**src/rtl/mc_pkg.sv**
```systemverilog
// Shared definitions for the SIMPLE multicycle controller: states, memory commands,
// opcode and select encodings, branch condition codes and the per-state control decode.
package mc_pkg;

  typedef enum logic [4:0] {
    ST_RST, ST_IF1, ST_IF2, ST_UPC, ST_WRI, ST_GETA, ST_GETB, ST_ALU, ST_ALU_SH,
    ST_WB, ST_CMPS, ST_ADDR, ST_LDA, ST_MRD, ST_LWB, ST_GETD, ST_PASS, ST_MWR,
    ST_BR, ST_HALT
  } state_t;

  localparam logic [1:0] MEM_NONE  = 2'b00;
  localparam logic [1:0] MEM_READ  = 2'b01;
  localparam logic [1:0] MEM_WRITE = 2'b10;

  // {opcode, op} as found in ir[15:11]
  localparam logic [4:0] OP_MOV_IMM = 5'b11010;
  localparam logic [4:0] OP_MOV_SH  = 5'b11000;
  localparam logic [4:0] OP_MVN     = 5'b10111;
  localparam logic [4:0] OP_ADD     = 5'b10100;
  localparam logic [4:0] OP_CMP     = 5'b10101;
  localparam logic [4:0] OP_AND     = 5'b10110;
  localparam logic [4:0] OP_LDR     = 5'b01100;
  localparam logic [4:0] OP_STR     = 5'b10000;
  localparam logic [4:0] OP_B       = 5'b00100;

  localparam logic [2:0] NSEL_RN = 3'b001;
  localparam logic [2:0] NSEL_RD = 3'b010;
  localparam logic [2:0] NSEL_RM = 3'b100;

  localparam logic [3:0] VSEL_MDATA  = 4'b1000;
  localparam logic [3:0] VSEL_SXIMM8 = 4'b0100;
  localparam logic [3:0] VSEL_PC     = 4'b0010;
  localparam logic [3:0] VSEL_C      = 4'b0001;

  localparam logic [2:0] COND_AL = 3'b000;
  localparam logic [2:0] COND_EQ = 3'b001;
  localparam logic [2:0] COND_NE = 3'b010;
  localparam logic [2:0] COND_LT = 3'b011;
  localparam logic [2:0] COND_LE = 3'b100;

  typedef struct packed {
    logic [1:0] mem_cmd;
    logic       load_ir;
    logic [2:0] nsel;
    logic [3:0] vsel;
    logic       loada;
    logic       loadb;
    logic       loadc;
    logic       loads;
    logic       asel;
    logic       bsel;
    logic       write;
    logic       halted;
  } ctrl_t;

  function automatic ctrl_t ctrl_decode(input state_t st);
    ctrl_t c;
    c = '0;
    case (st)
      ST_IF1:    c.mem_cmd = MEM_READ;
      ST_IF2:    begin c.mem_cmd = MEM_READ; c.load_ir = 1'b1; end
      ST_WRI:    begin c.nsel = NSEL_RN; c.vsel = VSEL_SXIMM8; c.write = 1'b1; end
      ST_GETA:   begin c.nsel = NSEL_RN; c.loada = 1'b1; end
      ST_GETB:   begin c.nsel = NSEL_RM; c.loadb = 1'b1; end
      ST_ALU:    c.loadc = 1'b1;
      ST_ALU_SH: begin c.asel = 1'b1; c.loadc = 1'b1; end
      ST_WB:     begin c.nsel = NSEL_RD; c.vsel = VSEL_C; c.write = 1'b1; end
      ST_CMPS:   c.loads = 1'b1;
      ST_ADDR:   begin c.bsel = 1'b1; c.loadc = 1'b1; end
      ST_MRD:    c.mem_cmd = MEM_READ;
      ST_LWB:    begin c.mem_cmd = MEM_READ; c.nsel = NSEL_RD; c.vsel = VSEL_MDATA; c.write = 1'b1; end
      ST_GETD:   begin c.nsel = NSEL_RD; c.loadb = 1'b1; end
      ST_PASS:   begin c.asel = 1'b1; c.loadc = 1'b1; end
      ST_MWR:    c.mem_cmd = MEM_WRITE;
      ST_HALT:   c.halted = 1'b1;
      default:   c = '0;
    endcase
    return c;
  endfunction

endpackage

```
**src/rtl/mc_branch_cond.sv**
```systemverilog
// Branch condition evaluation from the datapath status flags.
module mc_branch_cond
  import mc_pkg::*;
(
  input  logic [2:0] cond,
  input  logic       N,
  input  logic       V,
  input  logic       Z,
  output logic       taken
);

  // Reserved condition codes never branch.
  always_comb begin
    taken = 1'b0;
    case (cond)
      COND_AL: taken = 1'b1;
      COND_EQ: taken = Z;
      COND_NE: taken = ~Z;
      COND_LT: taken = N ^ V;
      COND_LE: taken = (N ^ V) | Z;
      default: taken = 1'b0;
    endcase
  end

endmodule

```
**src/rtl/mc_controller.sv**
```systemverilog
// Multicycle controller: fetch with ready handshake, decode, execute, write-back,
// LDR/STR data access and conditional branches. Owns the PC and data-address registers.
module mc_controller
  import mc_pkg::*;
#(
  parameter int unsigned ADDR_W    = 9,
  parameter int unsigned RESET_PC  = 0,
  parameter bit          BRANCH_EN = 1'b1
) (
  input  logic              clk,
  input  logic              reset,
  input  logic [15:0]       ir,
  input  logic              N,
  input  logic              V,
  input  logic              Z,
  input  logic [ADDR_W-1:0] datapath_out,
  input  logic              mem_ready,
  output logic [1:0]        mem_cmd,
  output logic [ADDR_W-1:0] mem_addr,
  output logic [ADDR_W-1:0] pc,
  output logic              load_ir,
  output logic [2:0]        nsel,
  output logic [3:0]        vsel,
  output logic              loada,
  output logic              loadb,
  output logic              loadc,
  output logic              loads,
  output logic              asel,
  output logic              bsel,
  output logic              write,
  output logic              halted
);

  localparam logic [ADDR_W-1:0] PC_INIT = ADDR_W'(RESET_PC);

  state_t            state_r, state_nxt_s;
  logic [ADDR_W-1:0] pc_r, pc_nxt_s;
  logic [ADDR_W-1:0] daddr_r, daddr_nxt_s;
  logic [ADDR_W-1:0] addr_nxt_s, mem_addr_r;
  ctrl_t             ctrl_r;
  logic [4:0]        op_s;
  logic [ADDR_W-1:0] imm_s;
  logic              taken_s;

  assign op_s  = ir[15:11];
  assign imm_s = ADDR_W'($signed(ir[7:0]));

  mc_branch_cond u_cond (
    .cond  (ir[10:8]),
    .N     (N),
    .V     (V),
    .Z     (Z),
    .taken (taken_s)
  );

  // Next state, PC and data address.
  always_comb begin
    state_nxt_s = state_r;
    pc_nxt_s    = pc_r;
    daddr_nxt_s = daddr_r;
    case (state_r)
      ST_RST:  state_nxt_s = ST_IF1;
      ST_IF1:  if (mem_ready) state_nxt_s = ST_IF2; else state_nxt_s = ST_IF1;
      ST_IF2:  state_nxt_s = ST_UPC;
      ST_UPC: begin
        pc_nxt_s = pc_r + ADDR_W'(1);
        case (op_s)
          OP_MOV_IMM:                               state_nxt_s = ST_WRI;
          OP_MOV_SH, OP_MVN:                        state_nxt_s = ST_GETB;
          OP_ADD, OP_AND, OP_CMP, OP_LDR, OP_STR:   state_nxt_s = ST_GETA;
          OP_B: if (BRANCH_EN) state_nxt_s = ST_BR; else state_nxt_s = ST_HALT;
          default:                                  state_nxt_s = ST_HALT;
        endcase
      end
      ST_WRI:  state_nxt_s = ST_IF1;
      ST_GETA: if (op_s == OP_LDR || op_s == OP_STR) state_nxt_s = ST_ADDR; else state_nxt_s = ST_GETB;
      ST_GETB: begin
        case (op_s)
          OP_MOV_SH, OP_MVN: state_nxt_s = ST_ALU_SH;
          OP_CMP:            state_nxt_s = ST_CMPS;
          default:           state_nxt_s = ST_ALU;
        endcase
      end
      ST_ALU, ST_ALU_SH: state_nxt_s = ST_WB;
      ST_WB, ST_CMPS:    state_nxt_s = ST_IF1;
      ST_ADDR: state_nxt_s = ST_LDA;
      ST_LDA: begin
        daddr_nxt_s = datapath_out;
        if (op_s == OP_LDR) state_nxt_s = ST_MRD; else state_nxt_s = ST_GETD;
      end
      ST_MRD:  if (mem_ready) state_nxt_s = ST_LWB; else state_nxt_s = ST_MRD;
      ST_LWB:  state_nxt_s = ST_IF1;
      ST_GETD: state_nxt_s = ST_PASS;
      ST_PASS: state_nxt_s = ST_MWR;
      ST_MWR:  if (mem_ready) state_nxt_s = ST_IF1; else state_nxt_s = ST_MWR;
      ST_BR: begin
        if (taken_s) pc_nxt_s = pc_r + imm_s; else pc_nxt_s = pc_r;
        state_nxt_s = ST_IF1;
      end
      ST_HALT: state_nxt_s = ST_HALT;
      default: state_nxt_s = ST_HALT;
    endcase
  end

  // Memory address presented in the state being entered.
  always_comb begin
    addr_nxt_s = '0;
    case (state_nxt_s)
      ST_IF1, ST_IF2:         addr_nxt_s = pc_nxt_s;
      ST_MRD, ST_LWB, ST_MWR: addr_nxt_s = daddr_nxt_s;
      default:                addr_nxt_s = '0;
    endcase
  end

  // Outputs are decoded from the next state so every output is a flop.
  always_ff @(posedge clk or posedge reset) begin
    if (reset) begin
      state_r    <= ST_RST;
      pc_r       <= PC_INIT;
      daddr_r    <= '0;
      mem_addr_r <= '0;
      ctrl_r     <= '0;
    end else begin
      state_r    <= state_nxt_s;
      pc_r       <= pc_nxt_s;
      daddr_r    <= daddr_nxt_s;
      mem_addr_r <= addr_nxt_s;
      ctrl_r     <= ctrl_decode(state_nxt_s);
    end
  end

  assign pc       = pc_r;
  assign mem_addr = mem_addr_r;
  assign mem_cmd  = ctrl_r.mem_cmd;
  assign load_ir  = ctrl_r.load_ir;
  assign nsel     = ctrl_r.nsel;
  assign vsel     = ctrl_r.vsel;
  assign loada    = ctrl_r.loada;
  assign loadb    = ctrl_r.loadb;
  assign loadc    = ctrl_r.loadc;
  assign loads    = ctrl_r.loads;
  assign asel     = ctrl_r.asel;
  assign bsel     = ctrl_r.bsel;
  assign write    = ctrl_r.write;
  assign halted   = ctrl_r.halted;

endmodule
```
**config.mk**
```make
export PLATFORM = ihp-sg13g2
export DESIGN_NAME = mc_controller
export DESIGN_NICKNAME = d
export VERILOG_FILES = /design/src/rtl/mc_pkg.sv /design/src/rtl/mc_branch_cond.sv /design/src/rtl/mc_controller.sv
export SDC_FILE = /design/constraint.sdc
export NUM_CORES = 1
export LEC_CHECK = 0
export CAP_MARGIN = 15
export CORE_MARGIN = 17
export CORE_UTILIZATION = 40
export DETAILED_ROUTE_END_ITERATION = 7
export DONT_BUFFER_PORTS = 1
export HOLD_SLACK_MARGIN = 0.08
export PLACE_DENSITY = 0.58
export SLEW_MARGIN = 10
export SYNTH_ARGS = -nofsm -noshare
export SYNTH_HDL_FRONTEND = slang
export SYNTH_SLANG_ARGS = --single-unit
```
**constraint.sdc**
```tcl
create_clock -name clk -period 3.4 [get_ports clk]
set_input_delay 0.51 -clock clk [delete_from_list [all_inputs] [get_ports clk]]
set_output_delay 0.51 -clock clk [all_outputs]
set_load 0.01 [all_outputs]
```
==> metrics.yaml, run 1 <==
status: "finished, final reports clean"
clk_pin_slew_ns: 0.05
seq_area_frac_synth: 0.497
min_to: "daddr_r[3]"
ir_drop_mv: 3.75
cp-end-kind: "flip-flop"
setup_viol: 0
final.period_utilization: 0.601
cts_resized: 0
regArea_um2: 2400
antenna_found_initial: 0
start_kind: "flip-flop"
grt_max_degree: 9
io_pins: 67
grt_pass1_wl_mm: 14.2
ant_nets: 0
final_layout_size_suffix_gt1_frac: 0.0577
critPathRequiredTime_ns: 3.52
cts_tree: "done"
die_h_um: 144
synthCells: 289
row_count: 28
syn_nets: 320
dr_wl_metal4_um: 133
critical_path_arrival_ns: 2.16
io_buffers: 0
synth_seq_cells: 49
mappedNetlistArea_um2: 4830
worst_pin_slew_ns: 0.689
initial_utilization: 0.417
r2r-end: "mem_addr[7]"
hold_viol: 0
ys_warn_count: 1
power_density_nw_per_um2: 209
drv_fanout: 0
rr_worst_depth: 10
wl_per_cell_um: 29.6
cts_hold_buf: 0
multi_input_area_um2: 2210
cts_sinks: 49
drv_slew: 0
path_max_fanout: 8
post-dp-hpwl_mm: 7.37
viasPerCell: 6.56
wl_metal3_mm: 3.90
antennaDiodeCount: 0
synth.distinct_cells: 36
grt-ovfl-total: 0
leakagePower_nw: 427
whs_path_depth: 1
fillers: 723
final_nets: 338
max_freq_mhz: 489
core_um2: 11600
numCtsBuffers: 9
cap_violations: 0
top_layer: "Metal4"
die_width_um: 144
gp_congestion: 0.471
setup_tns_ns: 0
slew-limit-headroom: 0.725
first_pass_iters: 4
crit_type: "flip-flop to flip-flop"
htree_num_levels: 3
metal2_length_mm: 5.20
grt_pass1_vias: 2082
rrSetupSlack_ns: 1.36
syn_to_final_growth_pct: 3.87
clk_latency_ns: 0.23
place_area_um2: 4850
whs_ns: 0.325
rsz0062_at_grt: "false"
r2r_start: "state_r[2]"
final_area_um2: 5020
grt_use_total: 0.0626
cts_buffer_depth: 2
cts_root_buf: "buf_4"
min_from: "daddr_r[3]"
vias: 2048
dieArea_um2: 20700
syn-mean-instance-area_um2: 16.7
post-cts-setup-buffers: 0
taps: 0
routed_wl_mm: 9.23
finalClockSkew_ns: 0.00363
drcViolationCount: 0
drt-initial-drc-count: 113
min_path_type: "flip-flop to flip-flop"
min_period_ns: 2.04
## cell usage after synthesis
cell / instances / area share
or3_1: 1 / 0.0026
and2_2: 1 / 0.0023
xnor2_1: 7 / 0.021
tielo: 1 / 0.0015
or2_2: 1 / 0.0023
nor4_1: 2 / 0.0045
a21o_1: 15 / 0.039
or2_1: 5 / 0.0094
mux2_1: 10 / 0.038
buf_8: 1 / 0.0049
nor2_1: 23 / 0.035
nand3b_1: 5 / 0.013
buf_4: 1 / 0.0030
o21ai_1: 21 / 0.039
nor3_1: 8 / 0.015
inv_1: 16 / 0.018
buf_2: 5 / 0.0094
and3_1: 4 / 0.011
dfrbpq_1: 49 / 0.50
nor4_2: 2 / 0.0090
nor2b_1: 6 / 0.011
nand3_1: 10 / 0.019
nor2_2: 1 / 0.0023
nand2b_1: 6 / 0.011
a221oi_1: 7 / 0.021
or4_1: 2 / 0.0060
buf_1: 5 / 0.0075
nand2_2: 2 / 0.0045
nand2_1: 21 / 0.032
and2_1: 11 / 0.021
or3_2: 1 / 0.0030
a21oi_1: 19 / 0.036
xor2_1: 7 / 0.021
and4_2: 1 / 0.0034
nand4_1: 7 / 0.016
a22oi_1: 5 / 0.011
## worst max-delay path by stage
stage / startpoint / end / slack, ns / cells after the start
after floorplan: ir[0] / mem_addr[7] / 1.61 / 9
after global placement: state_r[2] / mem_addr[8] / 1.33 / 10
after detailed placement: ir[11] / mem_addr[7] / 1.32 / 10
after CTS: state_r[2] / mem_addr[7] / 1.32 / 10
after global routing: state_r[2] / mem_addr[7] / 1.04 / 10
final: state_r[2] / mem_addr[7] / 1.36 / 10
## routing by layer
layer	vias to the layer above	global-route usage
Metal5	-	0
Metal4	0	0
Metal3	27	0.0940
Metal2	935	0.165
Metal1	1086	-
## cells in the final DEF (no fill, tap or decap), types with 4 or more instances in the layout
cell type  synthesis  routed
dfrbpq_1          49      49
inv_1             16      23
nor2_1            23      23
o21ai_1           21      21
nand2_1           21      21
a21oi_1           19      19
buf_1              5      19
a21o_1            15      15
and2_1            11      11
nand3_1           10      10
mux2_1            10      10
buf_4              1       9
nor3_1             8       8
a221oi_1           7       7
nand4_1            7       7
xor2_1             7       7
xnor2_1            7       7
nand2b_1           6       6
nor2b_1            6       6
a22oi_1            5       5
nand3b_1           5       5
or2_1              5       5
and3_1             4       4
## power by group
| part | total (mW) | internal [mW] | switching [mW] |
|---|---|---|---|
| sequential | 0.775 | 0.770 | 0.00491 |
| combinational | 0.0435 | 0.0167 | 0.0268 |
| clock | 0.228 | 0.104 | 0.124 |
| total | 1.05 | 0.890 | 0.156 |
## worst max-delay path, stage by stage, from the launching register on
cell	delay, ns
dfrbpq_1	0.27
nand3b_1	0.16
nor3_1	0.56
nor2_1	0.13
a21oi_1	0.11
nor3_1	0.12
nand3_1	0.09
nand3b_1	0.11
buf_1	0.16
and2_1	0.11
a21o_1	0.10
## metrics by stage
stage / total power [mW] / util / setup WS, ns / cells
detailed placement: 0.829 / 0.418 / 1.32 / 296
finish: 1.05 / 0.433 / 1.36 / 312
global route: 1.08 / 0.433 / 1.04 / 312
floorplan: 0.819 / - / 1.61 / 289
global placement: 0.829 / 0.418 / 1.33 / 296
CTS: 1.06 / 0.433 / 1.32 / 312
## cell families after synthesis
family	Yosys count	synth area share
AO/OA/AOI/OAI	67	0.147
flip-flops	49	0.497
other	1	0.00150
buffers and inverters	28	0.0428
XOR/XNOR	14	0.0421
multiplexers	10	0.0376
AND/OR/NAND/NOR	120	0.232
## area by class of cell
type | count | share of cell area
tie cells | 1 | 0.00145
multi-input cells | 211 | 0.441
repair buffers | 19 | 0.0275
clock buffers | 9 | 0.0260
inverters | 16 | 0.0174
clock inverters | 7 | 0.00760
flip-flops and latches | 49 | 0.479
## flip-flops by register name, indices dropped and copies added (netlist names)
| signal | cells |
|---|---|
| mem_cmd | 2 |
| write | 1 |
| mem_addr | 9 |
| daddr_r | 9 |
| loada | 1 |
| state_r | 5 |
| loads | 1 |
| loadc | 1 |
| vsel | 3 |
| halted | 1 |
| pc | 9 |
| loadb | 1 |
| asel | 1 |
| bsel | 1 |
| load_ir | 1 |
| nsel | 3 |
No activity file was read; power rests on OpenSTA's default activity.
==> run 2: changes to the inputs <==
ABC_AREA = 1   (was not set)
PLACE_DENSITY = 0.6   (was 0.58)
clock period = 1.7 ns   (was 3.4 ns; I/O delays follow)
==> metrics.yaml, run 2 <==
grt_pass1_wl_mm: 14.5  # was 14.2 mm
grt-ovfl-total: 0  # unchanged
layout_commonest_cell: "nand2_1"  # was dfrbpq_1
yosysMostFrequentCell: "nand2_1"  # was dfrbpq_1
min_to: "mem_cmd[1]"  # was daddr_r[3]
post-dp-hpwl_mm: 7.53  # was 7.37 mm
setup_viol: 0  # unchanged
hold_viol: 0  # unchanged
status: "finished, final reports clean"  # unchanged
synthCells: 338  # was 289
slowest_stage: "dfrbpq_2"  # was nor3_1
ys_warn_count: 1  # unchanged
final.period_utilization: 0.907  # was 0.601
syn_nets: 369  # was 320
whs_ns: 0.152  # was 0.325 ns
power_density_nw_per_um2: 394  # was 209 nW/um^2
startpoint: "state_r[4]"  # was state_r[2]
seq_area_frac_synth: 0.489  # was 0.497
finalClockSkew_ns: 0.00424  # was 0.00363 ns
synth_largest_area_cell: "dfrbpq_1"  # unchanged
clk_pin_slew_ns: 0.05  # about the same
grt_use_total: 0.0616  # was 0.0626
die_h_um: 145  # was 144 um
leakagePower_nw: 423  # was 427 nW
grt_pass1_vias: 2244  # was 2082
cts_buffer_depth: 2  # unchanged
clk_latency_ns: 0.23  # about the same
cts_tree: "done"  # unchanged
drv_fanout: 0  # unchanged
syn-mean-instance-area_um2: 14.5  # was 16.7 um^2
metal2_length_mm: 5.24  # was 5.20 mm
min_from: "mem_ready"  # was daddr_r[3]
cts_root_buf: "buf_4"  # unchanged
slew-limit-headroom: 0.897  # was 0.725
syn_to_final_growth_pct: 7.98  # was 3.87%
whs_path_depth: 1  # unchanged
crit_type: "flip-flop to flip-flop"  # unchanged
rrSetupSlack_ns: 0.16  # was 1.36 ns
rr_worst_depth: 14  # was 10
wl_metal3_mm: 3.99  # was 3.90 mm
start_kind: "flip-flop"  # unchanged
first_pass_iters: 4  # unchanged
wl_per_cell_um: 24.6  # was 29.6 um
cap_violations: 0  # unchanged
antenna_found_initial: 0  # unchanged
cp_cell_sequence: "inv_1 -> nand3_1 -> nor2b_2 -> nand2_1 -> nor2_1 -> nand3_1 -> inv_1 -> nor2_2 -> nor2_2 -> nand2_2 -> nand2_2 -> buf_4 -> nand3_1 -> nand2_1"  # was nand3b_1 -> nor3_1 -> nor2_1 -> a21oi_1 -> nor3_1 -> nand3_1 -> nand3b_1 -> buf_1 -> and2_1 -> a21o_1
worst_pin_slew_ns: 0.257  # was 0.689 ns
r2r-end: "mem_addr[8]"  # was mem_addr[7]
total_power_mw: 2.09  # was 1.05 mW
htree_num_levels: 3  # unchanged
synth_top_cell_area_share: 0.489  # was 0.497
fillers: 702  # was 723
cp_common_cell: "nand3_1"
synth.top_cells.by_area: "dfrbpq_1 49%, nand2_1 12%, nand3_1 6.1%"  # was dfrbpq_1 50%, a21o_1 3.9%, o21ai_1 3.9%
taps: 0  # unchanged
synth_common_cells: "79 x nand2_1, 49 x dfrbpq_1, 43 x inv_1"  # was 49 x dfrbpq_1, 23 x nor2_1, 21 x nand2_1, 21 x o21ai_1, 19 x a21oi_1
core_um2: 11700  # was 11600 um^2
critPathRequiredTime_ns: 1.82  # was 3.52 ns
rsz0062_at_grt: "false"  # unchanged
dr_wl_metal4_um: 70  # was 133 um
path_max_fanout: 8  # unchanged
antennaDiodeCount: 0  # unchanged
critical_path_arrival_ns: 1.66  # was 2.16 ns
setup_tns_ns: 0  # unchanged
fin_util: 0.454  # was 0.433
initial_utilization: 0.420  # was 0.417
vias: 2213  # was 2048
gp_congestion: 0.504  # was 0.471
drt-initial-drc-count: 103  # was 113
synth.distinct_cells: 30  # was 36
final_layout_size_suffix_gt1_frac: 0.124  # was 0.0577
min_path_type: "input port to flip-flop"  # was flip-flop to flip-flop
multi_input_area_um2: 2220  # was 2210 um^2
cts_sinks: 49  # unchanged
io_pins: 67  # unchanged
routed_wl_mm: 9.29  # was 9.23 mm
viasPerCell: 5.85  # was 6.56
dieArea_um2: 21000  # was 20700 um^2
final_cell_mix: "76 x nand2_1, 50 x inv_1, 43 x dfrbpq_1"  # was 49 x dfrbpq_1, 23 x inv_1, 23 x nor2_1
max_stage_delay_ns: 0.24  # was 0.56 ns
grt_max_degree: 9  # unchanged
ir_drop_mv: 3.05  # was 3.75 mV
min_period_ns: 1.54  # was 2.04 ns
row_count: 28  # unchanged
r2r_start: "state_r[4]"  # was state_r[2]
die_width_um: 145  # was 144 um
drcViolationCount: 0  # unchanged
drv_slew: 0  # unchanged
numCtsBuffers: 9  # unchanged
synth_seq_cells: 49  # unchanged
synthFlopType: "dfrbpq_1"  # unchanged
io_buffers: 0  # unchanged
max_freq_mhz: 649  # was 489 MHz
ant_nets: 0  # unchanged
cp-end-kind: "flip-flop"  # unchanged
final_nets: 404  # was 338
regArea_um2: 2410  # was 2400 um^2
mappedNetlistArea_um2: 4910  # was 4830 um^2
[run 2: per-stage QoR]
stage / setup WS (ns) / area [um^2] / instances
after global routing: 0.00444 / 5300 / 378
after floorplan: 0.345 / 4910 / 338
after global placement: 0.0346 / 5050 / 356
final: 0.159 / 5300 / 378
after CTS: 0.0568 / 5210 / 372
after detailed placement: 0.0582 / 5050 / 356
[run 2: critical path: cells and delay by family (launching register included)]
family	cells	cell delay, ns
buf+inv	3	0.29
simple gates	11	0.87
flops	1	0.24
[run 2: per-layer routing]
metal	part of all wire	up-vias	global-route usage
Metal5	0	-	0
Metal4	0.0075	0	0
Metal3	0.43	20	0.0969
Metal2	0.56	991	0.157
Metal1	-	1202	-
[run 2: cell type report]
| cell class | instances | share of cell area |
|---|---|---|
| tie | 1 | 0.00137 |
| clock buffer | 9 | 0.0246 |
| inverter | 47 | 0.0496 |
| sequential | 49 | 0.455 |
| timing repair buffer | 27 | 0.0431 |
| multi-input combinational | 238 | 0.419 |
| clock inverter | 7 | 0.00718 |
[run 2: worst max-delay path by stage]
stage	to	slack, ns	cells past startpoint
final	mem_addr[8]	0.16	14
after global routing	mem_addr[8]	0.004	15
after CTS	mem_addr[8]	0.06	13
after detailed placement	mem_addr[8]	0.06	12
after global placement	mem_addr[8]	0.03	12
after floorplan	mem_addr[7]	0.35	11
[run 2: report_power, final]
part	switching [mW]	internal, mW	total, mW
registers	0.00688	1.53	1.54
clock network	0.255	0.207	0.463
logic	0.0562	0.0349	0.0912
[run 2: logic make-up (layout without fill, tap and decap cells)]
| group | Yosys count | in the layout | synth area share |
|---|---|---|---|
| buf+inv | 50 | 90 | 0.0613 |
| compound gates | 33 | 33 | 0.0646 |
| mux | 9 | 9 | 0.0332 |
| simple gates | 188 | 188 | 0.327 |
| xor+xnor | 8 | 8 | 0.0236 |
| other cells | 1 | 1 | 0.00148 |
| flops | 49 | 49 | 0.489 |
[run 2: repair_timing]
item                       in CTS  in global routing
hold buffers                    0                  0
gates resized for setup         0                 13
setup endpoints to repair       0                 10
setup buffers                   0                  6
==> run 3: changes to the inputs <==
CELL_PAD_IN_SITES_DETAIL_PLACEMENT = 1   (was not set)
CELL_PAD_IN_SITES_GLOBAL_PLACEMENT = 1   (was not set)
PLACE_DENSITY = 0.74   (was 0.6)
==> metrics.yaml, run 3 (synthesized netlist as in run 2, its figures left out) <==
io_pins: 67  # unchanged
cp-end-kind: "flip-flop"  # unchanged
clkPwrFrac: 0.221  # about the same
routed_wl_mm: 10.4  # was 9.29 mm
row_count: 28  # unchanged
slew-limit-headroom: 0.882  # was 0.897
grt_max_degree: 9  # unchanged
final.period_utilization: 0.936  # was 0.907
drt-initial-drc-count: 134  # was 103
ir_drop_mv: 7.19  # was 3.05 mV
first_pass_iters: 5  # was 4
final_nets: 412  # was 404
critical_path_arrival_ns: 1.70  # was 1.66 ns
initial_utilization: 0.420  # unchanged
cap_violations: 0  # unchanged
layout_commonest_cell: "nand2_1"  # unchanged
antennaDiodeCount: 0  # unchanged
leakagePower_nw: 376  # was 423 nW
path_max_fanout: 8  # unchanged
p_seq_frac: 0.734  # was 0.735
start_kind: "flip-flop"  # unchanged
finalClockSkew_ns: 0.00902  # was 0.00424 ns
dr_wl_metal4_um: 104  # was 70 um
crit_type: "flip-flop to flip-flop"  # unchanged
min_period_ns: 1.59  # was 1.54 ns
syn_to_final_growth_pct: 9.20  # was 7.98%
top_layer: "Metal5"  # was Metal4
setup_viol: 0  # unchanged
fin_util: 0.459  # was 0.454
vias: 2294  # was 2213
internal_power_mw: 1.77  # about the same
cts_buffer_depth: 2  # unchanged
max_freq_mhz: 628  # was 649 MHz
power_density_nw_per_um2: 390  # was 394 nW/um^2
critPathRequiredTime_ns: 1.81  # was 1.82 ns
numCtsBuffers: 9  # unchanged
grt_use_total: 0.0678  # was 0.0616
taps: 0  # unchanged
die_h_um: 145  # unchanged
wl_per_cell_um: 26.9  # was 24.6 um
gp_congestion: 0.499  # was 0.504
cts_tree: "done"  # unchanged
final_layout_size_suffix_gt1_frac: 0.140  # was 0.124
status: "finished, final reports clean"  # unchanged
dieArea_um2: 21000  # unchanged
rr_worst_depth: 12  # was 14
wl_metal3_mm: 4.20  # was 3.99 mm
htree_num_levels: 3  # unchanged
min_path_type: "input port to flip-flop"  # unchanged
core_um2: 11700  # unchanged
viasPerCell: 5.94  # was 5.85
switchingPower_mw: 0.321  # was 0.318 mW
drv_slew: 0  # unchanged
grt_pass1_wl_mm: 16.1  # was 14.5 mm
final_cell_mix: "76 x nand2_1, 49 x inv_1, 43 x dfrbpq_1"  # was 76 x nand2_1, 50 x inv_1, 43 x dfrbpq_1
die_width_um: 145  # unchanged
post-dp-hpwl_mm: 8.30  # was 7.53 mm
io_buffers: 0  # unchanged
metal2_length_mm: 6.08  # was 5.24 mm
total_power_mw: 2.09  # about the same
grt_pass1_vias: 2374  # was 2244
grt-ovfl-total: 0  # unchanged
swShare: 0.153  # was 0.152
setup_tns_ns: 0  # unchanged
combinationalPowerShare: 0.045  # was 0.044
drv_fanout: 0  # unchanged
drcViolationCount: 0  # unchanged
fillers: 860  # was 702
hold_viol: 0  # unchanged
antenna_found_initial: 0  # unchanged
clk_pin_slew_ns: 0.05  # about the same
cts_root_buf: "buf_4"  # unchanged
worst_pin_slew_ns: 0.297  # was 0.257 ns
clk_latency_ns: 0.24  # was 0.23 ns
whs_path_depth: 1  # unchanged
cts_hold_buf: 0  # unchanged
ant_nets: 0  # unchanged
cts_sinks: 49  # unchanged
-- run 3: cell types whose count changed in the layout (fill, tap and decap cells not counted), sizes merged --
| cell | change |
|---|---|
| buf | +8 |
-- run 3: layout make-up --
type	instances	area, um^2	area share
clock buffer	9	131	0.0244
clock inverter	7	38.1	0.00710
inverter	47	265	0.0494
multi-input combinational	238	2230	0.416
sequential	49	2410	0.450
tie	1	7.26	0.00135
timing repair buffer	35	278	0.0518
-- run 3: final timing paths --
path | startpoint | end | slack [ns]
min in group asynchronous | reset | mem_cmd[0] | 0.29
worst min-delay path | datapath_out[7] | daddr_r[7] | 0.16
worst min register to register | daddr_r[1] | daddr_r[1] | 0.33
worst max-delay path | state_r[2] | mem_addr[3] | 0.11
worst max register to register | state_r[2] | mem_addr[3] | 0.11
max in group asynchronous | reset | daddr_r[4] | 0.95
-- run 3: power groups by stage --
stage	registers (mW)	logic (mW)	clock network, mW
2_1_floorplan	1.56	0.0692	0
3_3_place_gp	1.56	0.0884	0
3_5_place_dp	1.56	0.0917	0
4_1_cts	1.54	0.0927	0.476
5_1_grt	1.54	0.107	0.523
6_report	1.54	0.0936	0.463
-- run 3: repair_timing --
item / in CTS / in global routing
pin swaps: 1 / 10
setup buffers: 2 / 12
gates resized for setup: 1 / 17
endpoints found under the setup margin: 1 / 12
endpoints found under the hold margin: 0 / 0
-- run 3: critical path, stage by stage, from the launching register on --
cell	delay (ns)
dfrbpq_2	0.22
nor2_2	0.15
nand3_1	0.22
buf_1	0.12
a21oi_1	0.16
nor3_1	0.10
nand2_2	0.07
nor3_2	0.06
nand2_2	0.04
nand2_2	0.11
buf_2	0.12
nand2_1	0.04
nand2_1	0.07
-- run 3: layer usage --
metal | up-vias | track usage
Metal1 | 1219 | -
Metal2 | 1034 | 0.181
Metal3 | 38 | 0.0999
Metal4 | 3 | 0
Metal5 | - | 0
-- run 3: stage by stage --
step	instance area (um^2)	setup WS, ns	std cells	hold WS [ns]
after global placement	5030	0.0537	356	0.312
after floorplan	4910	0.345	338	0.301
after global routing	5360	-0.0206	386	0.133
after CTS	5230	0.0158	374	0.153
after detailed placement	5030	-0.0175	356	0.314
final	5360	0.109	386	0.164
